--- config.mk ---
export PLATFORM = ihp-sg13g2
export DESIGN_NAME = d2l_master
export DESIGN_NICKNAME = d
export VERILOG_FILES = /design/src/rtl/d2l_master.sv
export SDC_FILE = /design/constraint.sdc
export NUM_CORES = 1
export LEC_CHECK = 0
export ABC_AREA = 1
export BUFFER_PORTS_ARGS = -buffer_cell sg13g2_buf_1
export CORE_MARGIN = 24
export CORE_UTILIZATION = 44
export DETAILED_ROUTE_END_ITERATION = 10
export GPL_TIMING_DRIVEN = 0
export PLACE_DENSITY = 0.64
export SETUP_SLACK_MARGIN = 0.02
export SYNTH_ARGS = -nofsm -noshare
export SYNTH_HDL_FRONTEND = slang
export SYNTH_SLANG_ARGS = --single-unit
--- constraint.sdc ---
create_clock -name sclk -period 1.1 [get_ports sclk]
set_input_delay 0.055 -clock sclk [delete_from_list [all_inputs] [get_ports sclk]]
set_output_delay 0.055 -clock sclk [all_outputs]
set_load 0.03 [all_outputs]
--- src/rtl/d2l_master.sv ---
// Dual Data Link transmitter: serialises a word two bits per sclk cycle, MSB pair first,
// framed by active-low CS. All outputs are registered on posedge sclk.
module d2l_master #(
    parameter int unsigned DATA_WIDTH = 8,
    parameter int unsigned GAP_CYCLES = 2
) (
    input  logic                  sclk,
    input  logic                  rst,
    input  logic [DATA_WIDTH-1:0] tx_data,
    input  logic                  tx_valid,
    output logic                  tx_ready,
    output logic                  OutLine0,
    output logic                  OutLine1,
    output logic                  CS,
    output logic                  busy,
    output logic                  frame_done
);

    localparam int unsigned NumPairs    = DATA_WIDTH / 2;
    localparam int unsigned RecoverLoad = NumPairs + 3;
    localparam int unsigned GapLoad     = GAP_CYCLES - 2;
    localparam int unsigned CntMax      = (RecoverLoad > GapLoad) ? RecoverLoad : GapLoad;
    localparam int unsigned CntW        = $clog2(CntMax + 1);
    localparam int unsigned PairW       = (NumPairs > 1) ? $clog2(NumPairs) : 1;

    if ((DATA_WIDTH % 2) != 0 || DATA_WIDTH < 2 || DATA_WIDTH > 126) begin : g_bad_width
        $error("d2l_master: DATA_WIDTH must be even and within 2..126");
    end
    if (GAP_CYCLES < 2) begin : g_bad_gap
        $error("d2l_master: GAP_CYCLES must be at least 2");
    end

    typedef enum logic [2:0] {
        StRecover,
        StIdle,
        StStart,
        StData,
        StGap
    } state_e;

    state_e                  state_q, state_d;
    logic [CntW-1:0]         cnt_q, cnt_d;
    logic [PairW-1:0]        pair_q, pair_d;
    logic [DATA_WIDTH-1:0]   shift_q, shift_d;
    logic                    cs_q, cs_d;
    logic                    line1_q, line1_d;
    logic                    line0_q, line0_d;
    logic                    ready_q, ready_d;
    logic                    busy_q, busy_d;
    logic                    done_q, done_d;

    always_comb begin
        state_d = state_q;
        cnt_d   = cnt_q;
        pair_d  = pair_q;
        shift_d = shift_q;
        cs_d    = 1'b1;
        line1_d = 1'b0;
        line0_d = 1'b0;
        busy_d  = 1'b0;
        done_d  = 1'b0;

        unique case (state_q)
            // Lets a slave cut off mid-frame run out its frame before the next CS-low.
            StRecover: begin
                if (cnt_q > CntW'(1)) begin
                    cnt_d = cnt_q - CntW'(1);
                end else begin
                    cnt_d   = '0;
                    state_d = StIdle;
                end
            end
            StIdle: begin
                if (tx_valid) begin
                    shift_d = tx_data;
                    pair_d  = '0;
                    cs_d    = 1'b0;
                    busy_d  = 1'b1;
                    state_d = StStart;
                end
            end
            StStart: begin
                cs_d               = 1'b0;
                busy_d             = 1'b1;
                {line1_d, line0_d} = shift_q[DATA_WIDTH-1 -: 2];
                shift_d            = shift_q << 2;
                state_d            = StData;
            end
            StData: begin
                if (pair_q == PairW'(NumPairs - 1)) begin
                    done_d  = 1'b1;
                    cnt_d   = CntW'(GapLoad);
                    state_d = StGap;
                end else begin
                    cs_d               = 1'b0;
                    busy_d             = 1'b1;
                    {line1_d, line0_d} = shift_q[DATA_WIDTH-1 -: 2];
                    shift_d            = shift_q << 2;
                    pair_d             = pair_q + PairW'(1);
                end
            end
            // IDLE itself is the last gap cycle, so GAP lasts GAP_CYCLES-1 cycles.
            StGap: begin
                if (cnt_q == '0) begin
                    state_d = StIdle;
                end else begin
                    cnt_d = cnt_q - CntW'(1);
                end
            end
            default: begin
                cnt_d   = CntW'(RecoverLoad);
                state_d = StRecover;
            end
        endcase

        ready_d = (state_d == StIdle);
    end

    always_ff @(posedge sclk) begin
        if (rst) begin
            state_q <= StRecover;
            cnt_q   <= CntW'(RecoverLoad);
            pair_q  <= '0;
            shift_q <= '0;
            cs_q    <= 1'b1;
            line1_q <= 1'b0;
            line0_q <= 1'b0;
            ready_q <= 1'b0;
            busy_q  <= 1'b0;
            done_q  <= 1'b0;
        end else begin
            state_q <= state_d;
            cnt_q   <= cnt_d;
            pair_q  <= pair_d;
            shift_q <= shift_d;
            cs_q    <= cs_d;
            line1_q <= line1_d;
            line0_q <= line0_d;
            ready_q <= ready_d;
            busy_q  <= busy_d;
            done_q  <= done_d;
        end
    end

    assign tx_ready   = ready_q;
    assign OutLine0   = line0_q;
    assign OutLine1   = line1_q;
    assign CS         = cs_q;
    assign busy       = busy_q;
    assign frame_done = done_q;

endmodule

==> results.yml, run 1 <==
place:
  post-dp-hpwl_microns: 2870
  placedCellCount: 175
  io_buffers: 15
  gp_congestion: 0.494
  post-place-ws_ns: -0.0876
global_routing:
  antenna_found_initial: 0
  grt_usage_pct: 3.94
  overflow: 0
  grt_pass1_wl_microns: 5850
  grt_max_degree: 9
  grt_pass1_vias: 1000
layout:
  n_antenna_cell: 0
  instances_no_fill: 194
  area.growth.synth_to_final_pct: 22.5
  layout_common_cells: "nand2_1, buf_1, tiehi"
  drive_gt1_share_pct: 12.9
  nets: 205
  n_fill_cell: 251
yosys:
  synth_area_sq_mm: 0.00205
  ys_types: 20
  ys_seq_area_share_pct: 52.7
  synth.avg_cell_area_sq_um: 15.2
  ys_ff_latch: 22
  ys_warn_count: 1
  synth_cells: 135
detailed_routing:
  viasPerCell: 5.23
  firstDrtPassIters: 4
  wl_metal4_microns: 131
  num_vias: 1015
  detail-route-antenna-nets: 0
  wl_per_cell_microns: 19.1
  route.detailed.drc: 0
  metal3_length_microns: 1530
  wl_metal2_microns: 2050
  drt_wl_total_microns: 3710
  drt_iter0_drc: 78
power:
  pwr_density_cell_mw_per_mm2: 675
  power_frac_clock_pct: 15.4
  swShare_pct: 19.6
  leakage_nw: 127
  switching_power_mw: 0.331
  power_frac_comb_pct: 14.1
  power.total_mw: 1.69
  ir_drop_mv: 4.27
  internal-power_mw: 1.36
  seq_power_share_pct: 70.6
clock_tree:
  clk_latency_ns: 0.20
  cts_root_buffer: "buf_2"
  cts_sinks: 22
  cts_inserted_buffers: 5
  clk_pin_slew_ns: 0.06
  cts_tree: "done"
  cts_max_level: 2
  clk_path_buf_depth: 2
job:
  cap_viol_max_count: 0
timing:
  timing.fmax_mhz: 991
  grt_setup_unrepaired: "no"
  period_needed_ns: 1.01
  worst_slew_pin_slew_ns: 0.174
  drv_slew: 0
  worst_slack_ns: 0.0913
  period_share_pct: 91.7
  totalNegativeSetupSlack_ns: 0
  slew_headroom_pct: 93.1
  setup_viol: 0
  finalClockSkew_ns: 0.00459
  final_hold_viol_count: 0
  drv_fanout: 0
die:
  ios: 17
  fp.dieH_microns: 116
  die_width_microns: 116
  core_sq_mm: 0.00438
  taps: 0
  row_count: 17
  dieArea_sq_mm: 0.0135
  start_util_pct: 46.7
critical_path:
  cp-start-kind: "flop"
  worstPathRequired_ns: 1.18
  end_kind: "flop"
  arrival_ns: 1.09
  critPathKind: "flop to flop"
  critPathMaxFanout: 8
worst_hold_path:
  holdCritPathClass: "input port to flop"
outcome:
  status: "completed"
Yosys cell counts:
library cell,number,area [sq um]
buf_8,2,47.2
nor2_1,12,87.1
nor2b_1,13,118
nor2_2,1,10.9
o21ai_1,8,72.6
nor2b_2,1,12.7
xnor2_1,1,14.5
nor3_2,2,32.7
nand2_2,2,21.8
inv_1,10,54.4
nor3_1,5,45.4
a22oi_1,1,10.8
a21oi_1,15,136
inv_2,3,21.8
tiehi,1,7.26
nand2_1,28,203
nand2b_1,1,9.07
buf_2,1,9.07
dfrbpq_1,22,1080
nand3_1,6,54.4
final timing paths:
kind | endpoint | slack (ns) | startpoint | depth (start not counted)
worst max-delay path | shift_q[6] | 0.09 | pair_q[1] | 8
worst min register to register | OutLine0 | 0.29 | shift_q[6] | 2
worst min-delay path | shift_q[1] | 0.03 | tx_data[1] | 3
worst max register to register | shift_q[6] | 0.09 | pair_q[1] | 8
stage by stage:
| step | cell area [sq um] | utilization [%] | hold slack [ns] |
|---|---|---|---|
| CTS | 2430 | 55.6 | 0.0358 |
| floorplan | 2200 | - | 0.167 |
| global route | 2510 | 57.2 | 0.0225 |
| detailed placement | 2340 | 53.4 | 0.182 |
| global placement | 2310 | 52.7 | 0.244 |
| finish | 2510 | 57.2 | 0.0349 |
power by group through the flow:
stage,logic [mW],clock network [mW],registers [mW]
CTS,0.223,0.265,1.19
global route,0.268,0.302,1.20
detailed placement,0.217,0,1.21
finish,0.238,0.260,1.19
global placement,0.208,0,1.21
floorplan,0.164,0,1.21
cell type report:
class,count,area [sq um],area share (%)
clock inverter,2,10.9,0.434
inverter,13,76.2,3.04
clock buffer,5,45.4,1.81
timing repair buffer,31,240,9.55
multi-input combinational,96,836,33.4
buffer,3,56.2,2.24
sequential,22,1080,43.2
tie,22,160,6.37
flip-flops by register name, indices dropped and copies added (netlist names):
| signal | cells |
|---|---|
| CS | 1 |
| OutLine1 | 1 |
| OutLine0 | 1 |
| tx_ready | 1 |
| pair_q | 2 |
| cnt_q | 3 |
| busy | 1 |
| shift_q | 8 |
| frame_done | 1 |
| state_q | 3 |
cells by family after synthesis:
| kind of cell | count (synthesis) | synth area share (%) |
|---|---|---|
| simple gates | 71 | 29.1 |
| compound gates | 24 | 10.7 |
| flops | 22 | 52.7 |
| buf+inv | 16 | 6.47 |
| xor+xnor | 1 | 0.709 |
| other cells | 1 | 0.355 |
layer usage:
metal	vias up	global-route usage, %	share of wire, %
Metal1	547	-	-
Metal2	440	10.3	55
Metal3	28	5.95	41
Metal4	0	0	3.5
Metal5	-	0	0
critical path, cell delays in order, from the launching register on:
cell and delay, ns:
dfrbpq_1 0.23, nand3_1 0.15, nand2_2 0.08, nand2_2 0.09
buf_8 0.09, buf_2 0.11, nand2_1 0.05, nand2_1 0.05
a21oi_1 0.06
repair_timing:
action / in CTS / in global routing
pin swaps: 1 / 5
setup buffers: 2 / 9
endpoints found under the hold margin: 1 / 0
endpoints found under the setup margin: 6 / 10
hold buffers: 1 / 0
gates resized for setup: 4 / 3
gates cloned: 0 / 0
No activity file was read; power rests on OpenSTA's default activity.
==> inputs of run 2 (changes only) <==
Settings changed: CELL_PAD_IN_SITES_DETAIL_PLACEMENT set to 1, CELL_PAD_IN_SITES_GLOBAL_PLACEMENT set to 1, PLACE_DENSITY 0.64 to 0.79.
==> results.yml, run 2 (synthesis results as in run 1) <==
outcome:
  status: "completed"
timing:
  final_hold_viol_count: 0
  timing.fmax_mhz: 1000
  setup_viol: 0
  drv_fanout: 0
  period_needed_ns: 0.997
  worst_slack_ns: 0.103
  drv_slew: 0
  slew_headroom_pct: 92.8
  finalClockSkew_ns: 0.0113
  grt_setup_unrepaired: "yes"
  worst_slew_pin_slew_ns: 0.179
  period_share_pct: 90.7
layout:
  reg_top3: "shift_q x8, cnt_q x3, state_q x3"
  largest_reg_flops: 8
  drive_gt1_share_pct: 13.5
  nets: 204
  n_antenna_cell: 0
  area.growth.synth_to_final_pct: 23.0
  layout_common_cells: "nand2_1, buf_1, tiehi"
  instances_no_fill: 193
  n_fill_cell: 334
  utilization_pct: 57.5
  top_register: "shift_q"
die:
  row_count: 17
  dieArea_sq_mm: 0.0135
  ios: 17
  core_sq_mm: 0.00438
  taps: 0
  fp.dieH_microns: 116
  die_width_microns: 116
  start_util_pct: 46.7
global_routing:
  grt_pass1_vias: 1014
  grt_usage_pct: 4.22
  overflow: 0
  grt_pass1_wl_microns: 6340
  antenna_found_initial: 0
  grt_max_degree: 9
detailed_routing:
  drt_wl_total_microns: 3940
  route.detailed.drc: 0
  firstDrtPassIters: 4
  drt_iter0_drc: 43
  viasPerCell: 5.12
  num_vias: 989
  wl_per_cell_microns: 20.4
  detail-route-antenna-nets: 0
critical_path:
  critPathKind: "flop to flop"
  cp-start-kind: "flop"
  worstPathRequired_ns: 1.17
  critPathMaxFanout: 5
  end_kind: "flop"
  arrival_ns: 1.07
power:
  power.total_mw: 1.71
  ir_drop_mv: 2.43
  pwr_density_cell_mw_per_mm2: 678
  leakage_nw: 103
worst_hold_path:
  holdCritPathClass: "input port to flop"
place:
  io_buffers: 15
  placedCellCount: 175
  gp_congestion: 0.503
  post-place-ws_ns: -0.124
  post-dp-hpwl_microns: 3000
job:
  cap_viol_max_count: 0
clock_tree:
  cts_root_buffer: "buf_2"
  clk_pin_slew_ns: 0.07
  cts_sinks: 22
  clk_path_buf_depth: 2
  cts_tree: "done"
  cts_inserted_buffers: 5
  cts_max_level: 2
  clk_latency_ns: 0.19
[run 2: cell types whose count changed in the layout (fill, tap and decap cells not counted), sizes merged]
| cell | previous run | this run |
|---|---|---|
| buf | 38 | 37 |
[run 2: path summary, 6_finish.rpt]
kind	start	endpoint	slack (ns)	cells after the start
worst max-delay path	state_q[0]	cnt_q[0]	0.10	6
worst min-delay path	tx_data[0]	shift_q[0]	0.04	3
worst max register to register	state_q[0]	cnt_q[0]	0.10	6
worst min register to register	pair_q[0]	pair_q[0]	0.31	1
[run 2: worst max-delay path, cell delays in order (launching register included)]
cell,delay [ns]
dfrbpq_2,0.23
buf_1,0.09
nor2b_2,0.16
nor2b_2,0.06
nor3_1,0.17
nand3_1,0.12
nand2_1,0.05
[run 2: repair_timing]
action	4_1_cts	5_1_grt
endpoints found under the setup margin	8	11
hold endpoints to repair	1	0
setup buffers	2	8
gates resized for setup	4	7
hold buffers	1	0
pin swaps	1	7
[run 2: per-stage QoR]
step / instance area [sq um] / setup TNS [ns] / hold slack (ns)
finish: 2520 / 0 / 0.0371
detailed placement: 2340 / -0.561 / 0.183
global route: 2520 / 0 / 0.0115
CTS: 2430 / 0 / 0.0289
floorplan: 2200 / 0 / 0.167
global placement: 2310 / 0 / 0.241
[run 2: area by class of cell]
type	instances	area, sq um	area share, %
Tie cell	22	160	6.34
Timing Repair Buffer	30	245	9.73
Clock buffer	5	45.4	1.80
Sequential cell	22	1090	43.1
Multi-Input combinational cell	96	840	33.4
Clock inverter	2	10.9	0.432
Inverter	13	76.2	3.03
Buffer	3	56.2	2.23
[run 2: routing by layer]
layer / wire length, microns / GRT usage (%) / vias to the layer above
Metal5: 0 / 0 / -
Metal4: 55 / 0 / 0
Metal1: - / - / 543
Metal3: 1680 / 6.53 / 10
Metal2: 2210 / 10.9 / 436
[run 2: report_power, final]
group          total (mW)  internal [mW]  switching, mW
sequential           1.20           1.16         0.0387
clock               0.261         0.0965          0.164
combinational       0.248          0.111          0.138
